**src/rtl/vga_timing_gen.sv**
```systemverilog
// Raster timing master for 640x480@60 VGA: coordinates, blank, syncs and strobes.
// Optional sync alignment delay line enabled by defining VGA_SYNC_ALIGN_EN.
module vga_timing_gen #(
  parameter int H_VISIBLE   = 640,
  parameter int H_FRONT     = 16,
  parameter int H_SYNC      = 96,
  parameter int H_BACK      = 48,
  parameter int V_VISIBLE   = 480,
  parameter int V_FRONT     = 10,
  parameter int V_SYNC      = 2,
  parameter int V_BACK      = 33,
  parameter int CLK_DIV     = 1,
  parameter int ALIGN_DELAY = 2
) (
  input  logic       vga_clk,
  input  logic       reset,
  output logic [9:0] DrawX,
  output logic [9:0] DrawY,
  output logic       blank,
  output logic       hs,
  output logic       vs,
  output logic       pix_tick,
  output logic       line_start,
  output logic       frame_start,
  output logic [7:0] frame_count
);

  localparam int H_TOTAL = H_VISIBLE + H_FRONT + H_SYNC + H_BACK;
  localparam int V_TOTAL = V_VISIBLE + V_FRONT + V_SYNC + V_BACK;

  localparam logic [9:0]  H_MAX   = 10'(H_TOTAL - 1);
  localparam logic [9:0]  V_MAX   = 10'(V_TOTAL - 1);
  localparam logic [3:0]  DIV_MAX = 4'(CLK_DIV - 1);
  // 11-bit bounds so a 1024-wide total still compares correctly
  localparam logic [10:0] H_VIS   = 11'(H_VISIBLE);
  localparam logic [10:0] V_VIS   = 11'(V_VISIBLE);
  localparam logic [10:0] HS_LO   = 11'(H_VISIBLE + H_FRONT);
  localparam logic [10:0] HS_HI   = 11'(H_VISIBLE + H_FRONT + H_SYNC);
  localparam logic [10:0] VS_LO   = 11'(V_VISIBLE + V_FRONT);
  localparam logic [10:0] VS_HI   = 11'(V_VISIBLE + V_FRONT + V_SYNC);

  logic [3:0] r_div;
  logic [9:0] r_x;
  logic [9:0] r_y;
  logic       r_blank;
  logic       r_hs;
  logic       r_vs;
  logic       r_pix;
  logic       r_line;
  logic       r_frame;
  logic [7:0] r_fcnt;

  logic       w_update;
  logic       w_x_wrap;
  logic [9:0] w_x_next;
  logic [9:0] w_y_next;
  logic       w_blank_next;
  logic       w_hs_next;
  logic       w_vs_next;
  logic       w_line_next;
  logic       w_frame_next;

  always_comb begin
    w_update = (r_div == DIV_MAX);
    w_x_wrap = (r_x == H_MAX);
    if (w_x_wrap) begin
      w_x_next = 10'd0;
      if (r_y == V_MAX) begin
        w_y_next = 10'd0;
      end else begin
        w_y_next = r_y + 10'd1;
      end
    end else begin
      w_x_next = r_x + 10'd1;
      w_y_next = r_y;
    end
    w_blank_next = ({1'b0, w_x_next} < H_VIS) && ({1'b0, w_y_next} < V_VIS);
    w_hs_next    = !(({1'b0, w_x_next} >= HS_LO) && ({1'b0, w_x_next} < HS_HI));
    w_vs_next    = !(({1'b0, w_y_next} >= VS_LO) && ({1'b0, w_y_next} < VS_HI));
    w_line_next  = (w_x_next == 10'd0);
    w_frame_next = (w_x_next == 10'd0) && (w_y_next == 10'd0);
  end

  // Reset parks the raster on the last pixel so the first update lands on (0,0).
  always_ff @(posedge vga_clk or posedge reset) begin
    if (reset) begin
      r_div   <= 4'd0;
      r_x     <= H_MAX;
      r_y     <= V_MAX;
      r_blank <= 1'b0;
      r_hs    <= 1'b1;
      r_vs    <= 1'b1;
      r_pix   <= 1'b0;
      r_line  <= 1'b0;
      r_frame <= 1'b0;
      r_fcnt  <= 8'd0;
    end else if (w_update) begin
      r_div   <= 4'd0;
      r_x     <= w_x_next;
      r_y     <= w_y_next;
      r_blank <= w_blank_next;
      r_hs    <= w_hs_next;
      r_vs    <= w_vs_next;
      r_pix   <= 1'b1;
      r_line  <= w_line_next;
      r_frame <= w_frame_next;
      if (w_frame_next) begin
        r_fcnt <= r_fcnt + 8'd1;
      end
    end else begin
      r_div   <= r_div + 4'd1;
      r_pix   <= 1'b0;
      r_line  <= 1'b0;
      r_frame <= 1'b0;
    end
  end

`ifdef VGA_SYNC_ALIGN_EN
  logic [ALIGN_DELAY-1:0] r_hs_dly;
  logic [ALIGN_DELAY-1:0] r_vs_dly;

  // Shifts every vga_clk to match the renderers' ROM plus RGB register latency.
  always_ff @(posedge vga_clk or posedge reset) begin
    if (reset) begin
      r_hs_dly <= {ALIGN_DELAY{1'b1}};
      r_vs_dly <= {ALIGN_DELAY{1'b1}};
    end else begin
      r_hs_dly[0] <= r_hs;
      r_vs_dly[0] <= r_vs;
      for (int i = 1; i < ALIGN_DELAY; i++) begin
        r_hs_dly[i] <= r_hs_dly[i-1];
        r_vs_dly[i] <= r_vs_dly[i-1];
      end
    end
  end

  assign hs = r_hs_dly[ALIGN_DELAY-1];
  assign vs = r_vs_dly[ALIGN_DELAY-1];
`else
  assign hs = r_hs;
  assign vs = r_vs;
`endif

  assign DrawX       = r_x;
  assign DrawY       = r_y;
  assign blank       = r_blank;
  assign pix_tick    = r_pix;
  assign line_start  = r_line;
  assign frame_start = r_frame;
  assign frame_count = r_fcnt;

endmodule
```
**config.mk**
```make
export PLATFORM = asap7
export DESIGN_NAME = vga_timing_gen
export DESIGN_NICKNAME = d
export VERILOG_FILES = /design/src/rtl/vga_timing_gen.sv
export SDC_FILE = /design/constraint.sdc
export NUM_CORES = 1
export LEC_CHECK = 0
export CORE_ASPECT_RATIO = 1.1
export CORE_MARGIN = 1
export CORE_UTILIZATION = 45
export CORNER = TC
export CTS_BUF_LIST = BUFx8_ASAP7_75t_R
export DETAILED_ROUTE_END_ITERATION = 12
export DONT_BUFFER_PORTS = 1
export PLACE_DENSITY = 0.66
export SLEW_MARGIN = 30
export SYNTH_ARGS = -nofsm -noshare
export SYNTH_HDL_FRONTEND = slang
export SYNTH_SLANG_ARGS = --single-unit
```
**constraint.sdc**
```tcl
# times in ps, capacitances in fF
create_clock -name vga_clk -period 380 [get_ports vga_clk]
set_input_delay 0 -clock vga_clk [delete_from_list [all_inputs] [get_ports vga_clk]]
set_output_delay 0 -clock vga_clk [all_outputs]
set_load 3 [all_outputs]
```
==> results of run 1 <==
==> logic make-up after synthesis <==
family / Yosys count
AO/OA/AOI/OAI: 46
other: 1
buffers and inverters: 54
AND/OR/NAND/NOR: 80
XOR/XNOR: 21
flip-flops: 38
==> placed cells by master (no fill, tap or decap), types with 2 or more instances in the layout <==
cell | Yosys | routed
BUFx6f_ASAP7_75t_R | 1 | 3
INVx3_ASAP7_75t_R | 0 | 2
NAND2x1_ASAP7_75t_R | 6 | 6
AND3x1_ASAP7_75t_R | 3 | 3
AND4x1_ASAP7_75t_R | 4 | 3
BUFx3_ASAP7_75t_R | 3 | 47
BUFx8_ASAP7_75t_R | 0 | 6
NAND3x1_ASAP7_75t_R | 3 | 3
TIEHIx1_ASAP7_75t_R | 1 | 38
XNOR2x1_ASAP7_75t_R | 5 | 5
OR3x1_ASAP7_75t_R | 12 | 12
AO21x1_ASAP7_75t_R | 18 | 18
AOI211x1_ASAP7_75t_R | 2 | 2
XOR2x2_ASAP7_75t_R | 3 | 3
OR2x2_ASAP7_75t_R | 11 | 11
OA21x2_ASAP7_75t_R | 9 | 9
XNOR2x2_ASAP7_75t_R | 13 | 13
OAI21x1_ASAP7_75t_R | 8 | 8
BUFx2_ASAP7_75t_R | 8 | 2
AND2x2_ASAP7_75t_R | 7 | 7
DFFASRHQNx1_ASAP7_75t_R | 38 | 38
OR5x1_ASAP7_75t_R | 9 | 9
NOR2x1_ASAP7_75t_R | 7 | 7
OA211x2_ASAP7_75t_R | 2 | 2
OR4x1_ASAP7_75t_R | 17 | 17
INVx1_ASAP7_75t_R | 42 | 42
==> critical path, cell delays in order, from the launching register on <==
cell,delay (ps)
DFFASRHQNx1_ASAP7_75t_R,60
OR5x1_ASAP7_75t_R,56
BUFx6f_ASAP7_75t_R,24
OR5x1_ASAP7_75t_R,49
XNOR2x1_ASAP7_75t_R,26
AO21x1_ASAP7_75t_R,27
BUFx3_ASAP7_75t_R,21
OR4x1_ASAP7_75t_R,44
OR3x1_ASAP7_75t_R,33
XNOR2x2_ASAP7_75t_R,29
==> timing repair <==
action,CTS,global route
setup buffers,4,1
hold buffers,2,0
pin swaps,10,13
endpoints found under the setup margin,5,9
endpoints found under the hold margin,38,0
resized for setup,1,3
==> power by group <==
part           internal, mW  switching (mW)  leakage (nW)  total [mW]
Sequential           0.0708               0          5.81      0.0708
Clock                0.0556          0.0421          1.59      0.0978
Combinational      0.000501         0.00511          32.9     0.00564
Total                 0.127          0.0472          40.3       0.174
==> cell type report <==
type	instances	area, um^2	area share
clock buffer	6	1.05	0.0250
clock inverter	2	0.146	0.00347
inverter	42	1.84	0.0437
multi-input combinational	147	16.3	0.388
sequential	38	14.4	0.343
tap	66	1.92	0.0458
tie	38	1.66	0.0396
timing repair buffer	52	4.69	0.112
==> per-layer routing <==
metal	GRT usage	share of wire
M2	0.156	0.35
M3	0.153	0.53
M4	0.0237	0.084
M5	0.0223	0.037
M6	0	0
M7	0	0
==> Yosys cell counts <==
master / count / area [um^2]
AND2x2_ASAP7_75t_R: 7 / 0.612
AND3x1_ASAP7_75t_R: 3 / 0.262
AND4x1_ASAP7_75t_R: 4 / 0.408
AO21x1_ASAP7_75t_R: 18 / 1.57
AO21x2_ASAP7_75t_R: 1 / 0.102
AO22x1_ASAP7_75t_R: 2 / 0.262
AO32x1_ASAP7_75t_R: 1 / 0.117
AOI211x1_ASAP7_75t_R: 2 / 0.350
AOI21x1_ASAP7_75t_R: 1 / 0.117
AOI22x1_ASAP7_75t_R: 1 / 0.146
BUFx2_ASAP7_75t_R: 8 / 0.583
BUFx3_ASAP7_75t_R: 3 / 0.262
BUFx6f_ASAP7_75t_R: 1 / 0.146
DFFASRHQNx1_ASAP7_75t_R: 38 / 14.4
INVx1_ASAP7_75t_R: 42 / 1.84
NAND2x1_ASAP7_75t_R: 6 / 0.525
NAND3x1_ASAP7_75t_R: 3 / 0.481
NOR2x1_ASAP7_75t_R: 7 / 0.612
NOR3x1_ASAP7_75t_R: 1 / 0.160
OA211x2_ASAP7_75t_R: 2 / 0.233
OA21x2_ASAP7_75t_R: 9 / 0.919
OA31x2_ASAP7_75t_R: 1 / 0.219
OAI21x1_ASAP7_75t_R: 8 / 0.933
OR2x2_ASAP7_75t_R: 11 / 0.962
OR3x1_ASAP7_75t_R: 12 / 1.05
OR4x1_ASAP7_75t_R: 17 / 1.74
OR5x1_ASAP7_75t_R: 9 / 1.05
TIEHIx1_ASAP7_75t_R: 1 / 0.0437
XNOR2x1_ASAP7_75t_R: 5 / 0.875
XNOR2x2_ASAP7_75t_R: 13 / 2.08
XOR2x2_ASAP7_75t_R: 3 / 0.481
==> sequential cells by signal, indices dropped and copies added, names as in the netlist <==
register,cells
frame_start,1
line_start,1
frame_count,8
pix_tick,1
r_div,4
hs,1
blank,1
vs,1
DrawX,10
DrawY,10
==> through the flow <==
stage               power [mW]  cell area (um^2)  hold WS (ps)  worst slack [ps]   util
finish                   0.174              42.0          3.42             -6.82  0.578
global placement        0.0778              40.2          28.9             -12.9  0.553
floorplan               0.0772              35.2          61.2             -25.0      -
CTS                      0.175              41.9          9.03             -10.2  0.576
global route             0.179              42.0          7.55             -14.7  0.578
detailed placement      0.0778              40.2          29.0             -14.6  0.553
==> worst max path at each step <==
stage	to	slack [ps]	cells past startpoint
2_1_floorplan	frame_count[4]$_DFFE_PP0P_	-25	8
3_3_place_gp	frame_count[4]$_DFFE_PP0P_	-13	8
3_5_place_dp	frame_count[4]$_DFFE_PP0P_	-15	8
4_1_cts	frame_count[7]$_DFFE_PP0P_	-10	9
5_1_grt	frame_count[6]$_DFFE_PP0P_	-15	8
6_report	frame_count[7]$_DFFE_PP0P_	-7	9
==> summary.log, run 1 <==
[sta] count of endpoints failing hold in the final timing report 0
[power_and_ir_drop] pwr/cell area 4150 nW/um^2
[sta] normalized max-slew margin 0.569
[floorplan] floorplan die area 113 um^2
[cts] CTS Buf Count 5
[floorplan] core footprint 72.7 um^2
[layout] final antenna diode count 0
[detailed_routing] WL per Instance 1.64 um
[layout] synth-to-layout area growth 25.2%
[floorplan] height of the chip 11.1 um
[layout] ratio of cells with drive above 1 in the final layout 0.335
[detailed_routing] routed length on M2 225 um
[floorplan] Initial Utilization 0.462
[global_route] global-route wire length before repair 1.04 mm
[worst_setup_path] Arrival @ worst endpoint 418 ps
[worst_setup_path] maximum fanout encountered on the critical timing path 7
[detailed_routing] initial detailed-routing violation count 56
[synth] Synth Cell Area 33.5 um^2
[cts] TritonCTS Sinks 38
[place] detailed placer's ending HPWL 502 um
[detailed_routing] Routed WL 642 um
[floorplan] Std-Cell Rows 33
[run_status] status finished with violations
[worst_setup_path] Required @ worst endpoint 411 ps
[place] Cell Count Post-Placement 376
[detailed_routing] Via density 6.21
[detailed_routing] Antenna Nets Post-Route 0
[synth] number of flip-flops and latches in the synthesized netlist 38
[layout] nets@finish 326
[detailed_routing] overall via count from detail_route 2427
[synth] combinational family with the most area after synthesis simple AND/OR/NAND/NOR gates
[run_status] failing checks setup timing
[run] number of max-capacitance violations reported 0
[synth] number of warnings reported in the yosys synthesis log 1
[cts] htree depth 2
[cts] latest clock arrival within the worst-skew pair 48 ps
[sta] final critical path time including I/O delays and setup 387 ps
[synth] fraction of the mapped netlist area in adder cells 0
[detailed_routing] Detail Route M3 WL 339 um
[sta] final total negative setup slack -15.9 ps
[sta] Slew @ Worst Pin 138 ps
[worst_hold_path] class of the tightest hold or removal check in -> async
[synth] Post-Syn Area per Cell 0.140 um^2
[layout] number of fillers in the final layout 415
[global_route] via count of the first global-routing pass 2233
[worst_setup_path] Worst R2R Path Depth 9
[detailed_routing] detailed-routed wire length on M4 54 um
[sta] number of max-slew violations in the final report 0
[worst_setup_path] Critical Setup Path Class reg -> reg
[detailed_routing] TritonRoute pass-1 iters 4
[synth] fraction of the yosys area taken by sequential cells 0.429
[detailed_routing] DRC violations left 0
[worst_setup_path] slack of the worst reg-to-reg path -7 ps
[synth] basic-gate share of the synthesized area counting and, or, nand and nor cells 0.234
[floorplan] Die X 10.2 um
[worst_setup_path] terminus of the critical flop-to-flop path frame_count[7]$_DFFE_PP0P_
[worst_setup_path] Critical Path Start Type flip-flop
[cts] maximum count of clock buffers along a single path 2
[sta] setup clock skew after layout 2.53 ps
[sta] final critical-path share of the clock period 1.02
[synth] instance count of the mapped netlist 240
[synth] xor-xnor portion of the synthesized cell area 0.103
[worst_setup_path] kind of capture point of the worst setup path flip-flop
[worst_setup_path] first element of the critical path DrawX[1]$_DFFE_PP1P_
[place] Port Buffer Count 0
[power_and_ir_drop] leakage power of the design 40.3 nW
[power_and_ir_drop] Peak VDD IR 1.38 mV
[cts] clock tree from TritonCTS done
[sta] top achievable clock speed 2590 MHz
[global_route] overflow left after global routing 0
[synth] area fraction in compound gates after synthesis 0.148
[place] gp weighted congestion 0.581
[synth] number of library cell types mapped by synthesis 31
[cts] clk slew on worst S/H paths 16 ps
[worst_setup_path] origin of the critical flop-to-flop path DrawX[1]$_DFFE_PP1P_
[sta] Final setup violation count 3
[layout] final std cells w/o fill 391
[floorplan] I/O pin count 36
[global_route] Total Routing Usage GR 0.0730
[sta] final worst-path setup slack -6.82 ps
[global_route] pin count of the biggest net entering global routing 39
[sta] setup repair after global routing missed its margin true
[cts] buffer type at the clock tree root BUFx8_ASAP7_75t_R
Power figures use the tool's default switching activity.
==> inputs of run 2 (changes only) <==
REMOVE_ABC_BUFFERS = 1   (was default)
==> run 2 against run 1 <==
Compared with the run above:
- the flow still finishes with violations (setup timing)
- register-to-register slack lost 4 ps
- critical path depth is 1 lower
- final area decreased by 0.83%
- combinational power about the same
- critical path type unchanged
- highest routed layer unchanged
- worst hold slack improved by 0.75 ps
==> summary.log, run 2 (synthesized netlist as in run 1, its figures left out) <==
[worst_setup_path] kind of capture point of the worst setup path flip-flop [unchanged]
[global_route] via count of the first global-routing pass 2254 [was 2233]
[place] pre-CTS setup slack -20.2 ps [was -14.6 ps]
[sta] final total negative setup slack -36.8 ps [was -15.9 ps]
[global_route] global-route wire length before repair 1.05 mm [was 1.04 mm]
[detailed_routing] Routed WL 637 um [was 642 um]
[layout] nets@finish 322 [was 326]
[global_route] pin count of the biggest net entering global routing 39 [unchanged]
[sta] Slew @ Worst Pin 134 ps [was 138 ps]
[sta] final critical-path share of the clock period 1.03 [was 1.02]
[worst_setup_path] Arrival @ worst endpoint 420 ps [was 418 ps]
[place] Port Buffer Count 0 [unchanged]
[detailed_routing] initial detailed-routing violation count 12 [was 56]
[run_status] status finished with violations [unchanged]
[floorplan] height of the chip 11.1 um [unchanged]
[detailed_routing] TritonRoute pass-1 iters 3 [was 4]
[detailed_routing] Antenna Nets Post-Route 0 [unchanged]
[cts] CTS Buf Count 5 [unchanged]
[floorplan] I/O pin count 36 [unchanged]
[run] number of max-capacitance violations reported 0 [unchanged]
[power_and_ir_drop] pwr/cell area 4160 nW/um^2 [was 4150 nW/um^2]
[floorplan] core footprint 72.7 um^2 [unchanged]
[sta] Final setup violation count 6 [was 3]
[place] detailed placer's ending HPWL 511 um [was 502 um]
[detailed_routing] DRC violations left 0 [unchanged]
[layout] Util after Layout 0.574 [was 0.578]
[sta] setup clock skew after layout 2.31 ps [was 2.53 ps]
[cts] TritonCTS Sinks 38 [unchanged]
[detailed_routing] routed length on M2 233 um [was 225 um]
[layout] commonest cells after routing, fill and taps aside BUFx3_ASAP7_75t_R, INVx1_ASAP7_75t_R, DFFASRHQNx1_ASAP7_75t_R, TIEHIx1_ASAP7_75t_R, AO21x1_ASAP7_75t_R [unchanged]
[sta] top achievable clock speed 2560 MHz [was 2590 MHz]
[global_route] overflow left after global routing 0 [unchanged]
[detailed_routing] Via density 6.13 [was 6.21]
[layout] synth-to-layout area growth 24.2% [was 25.2%]
[layout] Reg area 14.4 um^2 [unchanged]
[floorplan] floorplan die area 113 um^2 [unchanged]
[cts] htree depth 2 [unchanged]
[worst_setup_path] Critical Setup Path Class reg -> reg [unchanged]
[detailed_routing] WL per Instance 1.65 um [was 1.64 um]
[run_status] failing checks setup timing [unchanged]
[power_and_ir_drop] Overall Power 0.173 mW [was 0.174 mW]
[floorplan] Initial Utilization 0.462 [unchanged]
[floorplan] Die X 10.2 um [unchanged]
[layout] number of fillers in the final layout 421 [was 415]
[power_and_ir_drop] Peak VDD IR 2.13 mV [was 1.38 mV]
[layout] final antenna diode count 0 [unchanged]
[layout] multi-input logic area 16.4 um^2 [was 16.3 um^2]
[worst_setup_path] Critical Path Start Type flip-flop [unchanged]
[cts] latest clock arrival within the worst-skew pair 48 ps [about the same]
[sta] count of endpoints failing hold in the final timing report 0 [unchanged]
[worst_setup_path] maximum fanout encountered on the critical timing path 8 [was 7]
[cts] clk slew on worst S/H paths 16 ps [about the same]
[sta] number of max-slew violations in the final report 0 [unchanged]
[sta] setup repair after global routing missed its margin true [unchanged]
[cts] buffer type at the clock tree root BUFx8_ASAP7_75t_R [unchanged]
[detailed_routing] detailed-routed wire length on M4 55 um [was 54 um]
[layout] ratio of cells with drive above 1 in the final layout 0.330 [was 0.335]
[sta] normalized max-slew margin 0.582 [was 0.569]
[detailed_routing] Detail Route M3 WL 332 um [was 339 um]
[sta] final critical path time including I/O delays and setup 391 ps [was 387 ps]
[layout] most common cell after layout, fill and taps aside BUFx3_ASAP7_75t_R [unchanged]
[global_route] Total Routing Usage GR 0.0721 [was 0.0730]
[power_and_ir_drop] leakage power of the design 39.4 nW [was 40.3 nW]
[sta] final worst-path setup slack -11.1 ps [was -6.82 ps]
[detailed_routing] overall via count from detail_route 2372 [was 2427]
[place] gp weighted congestion 0.515 [was 0.581]
[worst_hold_path] class of the tightest hold or removal check in -> async [unchanged]
[cts] clock tree from TritonCTS done [unchanged]
[worst_setup_path] Required @ worst endpoint 409 ps [was 411 ps]
[floorplan] Std-Cell Rows 33 [unchanged]
[cts] maximum count of clock buffers along a single path 2 [unchanged]
[layout] final instance area 41.7 um^2 [was 42.0 um^2]
[place] placed inst area 39.7 um^2 [was 40.2 um^2]
## run 2: changes by cell type in the layout (fill, tap and decap cells not counted)
cell,delta
AND4x1_ASAP7_75t_R,+1
BUFx3_ASAP7_75t_R,-3
AO22x2_ASAP7_75t_R,+1
NOR2x2_ASAP7_75t_R,+1
NOR2x1_ASAP7_75t_R,-1
AO22x1_ASAP7_75t_R,-1
BUFx6f_ASAP7_75t_R,-1
AND4x2_ASAP7_75t_R,-1
## run 2: cell type report
class                      count  area share
tap                           66      0.0462
sequential                    38       0.346
clock buffer                   6      0.0252
clock inverter                 2     0.00350
multi-input combinational    147       0.393
inverter                      42      0.0441
tie                           38      0.0399
timing repair buffer          48       0.103
## run 2: per-stage QoR
stage | std cells | hold WS [ps]
3_3_place_gp | 371 | 29.1
6_report | 387 | 4.17
4_1_cts | 384 | 10.5
2_1_floorplan | 265 | 61.2
3_5_place_dp | 371 | 30.4
5_1_grt | 387 | 10.0
## run 2: power breakdown
group	leakage (nW)	switching (mW)	internal (mW)
clock	1.59	0.0413	0.0556
combinational	32.0	0.00511	0.000501
sequential	5.81	0	0.0708
## run 2: worst paths after layout
check                                      from                         end  slack, ps  depth (start not counted)
setup reg to reg           DrawX[1]$_DFFE_PP1P_  frame_count[4]$_DFFE_PP0P_        -11                          8
max in group asynchronous                 reset        DrawX[0]$_DFFE_PP1P_        301                          4
hold / removal                            reset        line_start$_DFF_PP0_          4                          4
hold reg to reg                  hs$_DFFE_PP1P_              hs$_DFFE_PP1P_         71                          2
min in group vga_clk             hs$_DFFE_PP1P_              hs$_DFFE_PP1P_         71                          2
setup / recovery           DrawX[1]$_DFFE_PP1P_  frame_count[4]$_DFFE_PP0P_        -11                          8
## run 2: worst max-delay path: stages (launching register included)
cell and delay [ps]:
DFFASRHQNx1_ASAP7_75t_R 60, OR5x1_ASAP7_75t_R 56, BUFx6f_ASAP7_75t_R 25, OR4x1_ASAP7_75t_R 36, OA211x2_ASAP7_75t_R 41, OR4x1_ASAP7_75t_R 34
OR4x1_ASAP7_75t_R 49, OR5x1_ASAP7_75t_R 56, XNOR2x1_ASAP7_75t_R 14
## run 2: timing repair
action,in CTS,in global routing
pin swaps,9,3
gates resized for setup,1,3
hold buffers,2,0
setup buffers,3,3
hold endpoints to repair,38,0
setup endpoints to repair,6,8
## run 2: metal layers
layer,share of wire,vias to the layer above,global-route usage
M7,0,-,0
M6,0,0,0
M5,0.025,0,0.0130
M4,0.086,24,0.0267
M3,0.52,99,0.156
M2,0.37,1323,0.155
M1,-,926,-
==> inputs of run 3 (changes only) <==
CORE_MARGIN = 1.2   (was 1)
SKIP_LAST_GASP = 1   (was default)
==> run 3 against run 2 <==
Compared with the run above:
- final area up 1.9%
- largest power group unchanged
- non-clock buffer count is 10 higher
- sequential power about the same
- critical endpoint unchanged
- the flow still finishes with violations (setup timing)
- largest cell class unchanged
- highest routed layer unchanged
==> summary.log, run 3 (synthesized netlist as in run 1, its figures left out) <==
[worst_hold_path] class of the tightest hold or removal check in -> async [unchanged]
[cts] htree depth 2 [unchanged]
[detailed_routing] TritonRoute pass-1 iters 2 [was 3]
[layout] ratio of cells with drive above 1 in the final layout 0.350 [was 0.330]
[power_and_ir_drop] Overall Power 0.174 mW [was 0.173 mW]
[sta] Slew @ Worst Pin 114 ps [was 134 ps]
[cts] clk slew on worst S/H paths 15 ps [was 16 ps]
[power_and_ir_drop] internal power component 0.127 mW [about the same]
[place] placed inst area 40.4 um^2 [was 39.7 um^2]
[place] detailed placer's ending HPWL 514 um [was 511 um]
[floorplan] height of the chip 11.5 um [was 11.1 um]
[power_and_ir_drop] Net Sw Frac 0.267 [about the same]
[power_and_ir_drop] power share of the sequential group 0.408 [was 0.409]
[cts] clock tree from TritonCTS done [unchanged]
[global_route] routing usage on M4 0.0268 [was 0.0267]
[worst_setup_path] Worst R2R Path Depth 9 [was 8]
[power_and_ir_drop] Psw 0.0463 mW [was 0.0464 mW]
[floorplan] core footprint 70.5 um^2 [was 72.7 um^2]
[cts] latest clock arrival within the worst-skew pair 48 ps [about the same]
[worst_setup_path] origin of the critical flop-to-flop path DrawX[1]$_DFFE_PP1P_ [unchanged]
[layout] commonest cells after routing, fill and taps aside BUFx3_ASAP7_75t_R, INVx1_ASAP7_75t_R, DFFASRHQNx1_ASAP7_75t_R, TIEHIx1_ASAP7_75t_R, AO21x1_ASAP7_75t_R [unchanged]
[global_route] global-route wire length before repair 1.06 mm [was 1.05 mm]
[global_route] Total Routing Usage GR 0.0670 [was 0.0721]
[place] Port Buffer Count 0 [unchanged]
[sta] count of endpoints failing hold in the final timing report 0 [unchanged]
[layout] final antenna diode count 0 [unchanged]
[layout] Util after Layout 0.603 [was 0.574]
[power_and_ir_drop] pwr/cell area 4090 nW/um^2 [was 4160 nW/um^2]
[floorplan] floorplan die area 122 um^2 [was 113 um^2]
[global_route] GR Util M2 0.149 [was 0.155]
[layout] final std cells w/o fill 395 [was 387]
[sta] final total negative setup slack -34.1 ps [was -36.8 ps]
[power_and_ir_drop] portion of total power attributed to combinational logic 0.036 [was 0.033]
[sta] number of max-slew violations in the final report 0 [unchanged]
[detailed_routing] detailed-routed wire length on M4 66 um [was 55 um]
[detailed_routing] Antenna Nets Post-Route 0 [unchanged]
[detailed_routing] WL per Instance 1.63 um [was 1.65 um]
[global_route] gr busiest metal M2 [was M3]
[layout] nets@finish 332 [was 322]
[worst_setup_path] Required @ worst endpoint 408 ps [was 409 ps]
[detailed_routing] DRC violations left 0 [unchanged]
[floorplan] Die X 10.6 um [was 10.2 um]
[worst_setup_path] Critical Path Start Type flip-flop [unchanged]
[global_route] M3 Use GR 0.135 [was 0.156]
[sta] top achievable clock speed 2560 MHz [about the same]
[power_and_ir_drop] leakage power of the design 41.2 nW [was 39.4 nW]
[run] number of max-capacitance violations reported 0 [unchanged]
[layout] synth-to-layout area growth 26.6% [was 24.2%]
[layout] multi-input logic area 16.3 um^2 [was 16.4 um^2]
[cts] maximum count of clock buffers along a single path 2 [unchanged]
[detailed_routing] Routed WL 644 um [was 637 um]
[place] Cell Count Post-Placement 378 [was 371]
[sta] final worst-path setup slack -10.2 ps [was -11.1 ps]
[floorplan] I/O pin count 36 [unchanged]
[sta] final critical-path share of the clock period 1.03 [about the same]
[worst_setup_path] Arrival @ worst endpoint 418 ps [was 420 ps]
[global_route] via count of the first global-routing pass 2246 [was 2254]
[worst_setup_path] slack of the worst reg-to-reg path -10 ps [was -11 ps]
[sta] setup clock skew after layout 2.67 ps [was 2.31 ps]
[worst_setup_path] kind of capture point of the worst setup path flip-flop [unchanged]
[floorplan] Std-Cell Rows 32 [was 33]
[worst_setup_path] terminus of the critical flop-to-flop path frame_count[4]$_DFFE_PP0P_ [unchanged]
[power_and_ir_drop] Clock power frac 0.556 [was 0.559]
[run_status] status finished with violations [unchanged]
[layout] Reg area 14.4 um^2 [unchanged]
[detailed_routing] Detail Route M3 WL 326 um [was 332 um]
[worst_setup_path] Critical Setup Path Class reg -> reg [unchanged]
[layout] most common cell after layout, fill and taps aside BUFx3_ASAP7_75t_R [unchanged]
[run_status] failing checks setup timing [unchanged]
[sta] final critical path time including I/O delays and setup 390 ps [was 391 ps]
[detailed_routing] overall via count from detail_route 2412 [was 2372]
[worst_setup_path] maximum fanout encountered on the critical timing path 7 [was 8]
[place] gp weighted congestion 0.517 [was 0.515]
[layout] number of fillers in the final layout 396 [was 421]
[global_route] overflow left after global routing 0 [unchanged]
[sta] Final setup violation count 6 [unchanged]
[power_and_ir_drop] Peak VDD IR 1.77 mV [was 2.13 mV]
[detailed_routing] initial detailed-routing violation count 41 [was 12]
[sta] normalized max-slew margin 0.643 [was 0.582]
[layout] final instance area 42.5 um^2 [was 41.7 um^2]
[detailed_routing] routed length on M2 233 um [unchanged]
[cts] TritonCTS Sinks 38 [unchanged]
[cts] buffer type at the clock tree root BUFx8_ASAP7_75t_R [unchanged]
[cts] CTS Buf Count 5 [unchanged]
[sta] setup repair after global routing missed its margin true [unchanged]
[detailed_routing] Via density 6.11 [was 6.13]
[floorplan] Initial Utilization 0.476 [was 0.462]
[global_route] pin count of the biggest net entering global routing 22 [was 39]
==> run 3: cell types whose count changed in the layout (fill, tap and decap cells not counted), moves of 2 or more <==
cell	delta
BUFx3_ASAP7_75t_R	+7
BUFx2_ASAP7_75t_R	+2
INVx3_ASAP7_75t_R	-2
INVx2_ASAP7_75t_R	+2
==> run 3: worst max-delay path by stage <==
stage                         startpoint                          to  cells after the start
floorplan           DrawX[4]$_DFFE_PP1P_  frame_count[4]$_DFFE_PP0P_                      7
global placement    DrawX[1]$_DFFE_PP1P_  frame_count[4]$_DFFE_PP0P_                      8
detailed placement  DrawX[1]$_DFFE_PP1P_  frame_count[6]$_DFFE_PP0P_                      8
CTS                 DrawX[2]$_DFFE_PP1P_  frame_count[4]$_DFFE_PP0P_                      8
global route        DrawX[1]$_DFFE_PP1P_  frame_count[4]$_DFFE_PP0P_                      9
finish              DrawX[1]$_DFFE_PP1P_  frame_count[4]$_DFFE_PP0P_                      9
==> run 3: timing repair <==
item / CTS / global route
gates resized for setup: 0 / 3
cloned: 0 / 0
endpoints found under the hold margin: 21 / 0
setup buffers: 2 / 4
setup endpoints to repair: 6 / 9
pin swaps: 8 / 17
hold buffers: 4 / 0
==> run 3: power groups by stage <==
stage	clock, mW	sequential, mW	combinational (mW)
final	0.0964	0.0709	0.00631
after global routing	0.102	0.0707	0.00708
after CTS	0.0982	0.0708	0.00625
after detailed placement	0	0.0726	0.00551
after global placement	0	0.0726	0.00550
after floorplan	0	0.0726	0.00451
==> run 3: layer usage <==
metal  part of all wire  vias to the layer above
M6                    0                        0
M1                    -                      942
M7                    0                        -
M2                 0.36                     1332
M4                 0.10                       23
M5                0.028                        0
M3                 0.51                      115
==> run 3: through the flow <==
step	hold slack [ps]	worst slack (ps)
2_1_floorplan	61.2	-90.1
6_report	6.67	-10.2
4_1_cts	6.27	-8.97
3_5_place_dp	11.4	-18.4
5_1_grt	9.27	-19.5
3_3_place_gp	43.5	-16.5
==> run 3: cell type report <==
cell class,count,share of cell area
Sequential cell,38,0.339
Inverter,42,0.0436
Multi-Input combinational cell,147,0.384
Clock inverter,2,0.00343
Tie cell,38,0.0391
Timing Repair Buffer,58,0.122
Tap cell,64,0.0439
Clock buffer,6,0.0247
==> run 3: worst max-delay path: stages, from the launching register on <==
cell                     delay [ps]
DFFASRHQNx1_ASAP7_75t_R          60
OR5x1_ASAP7_75t_R                56
BUFx6f_ASAP7_75t_R               25
BUFx6f_ASAP7_75t_R               17
OR3x1_ASAP7_75t_R                30
OA21x2_ASAP7_75t_R               22
OR4x1_ASAP7_75t_R                38
OR4x1_ASAP7_75t_R                51
OR5x1_ASAP7_75t_R                56
XNOR2x1_ASAP7_75t_R              14
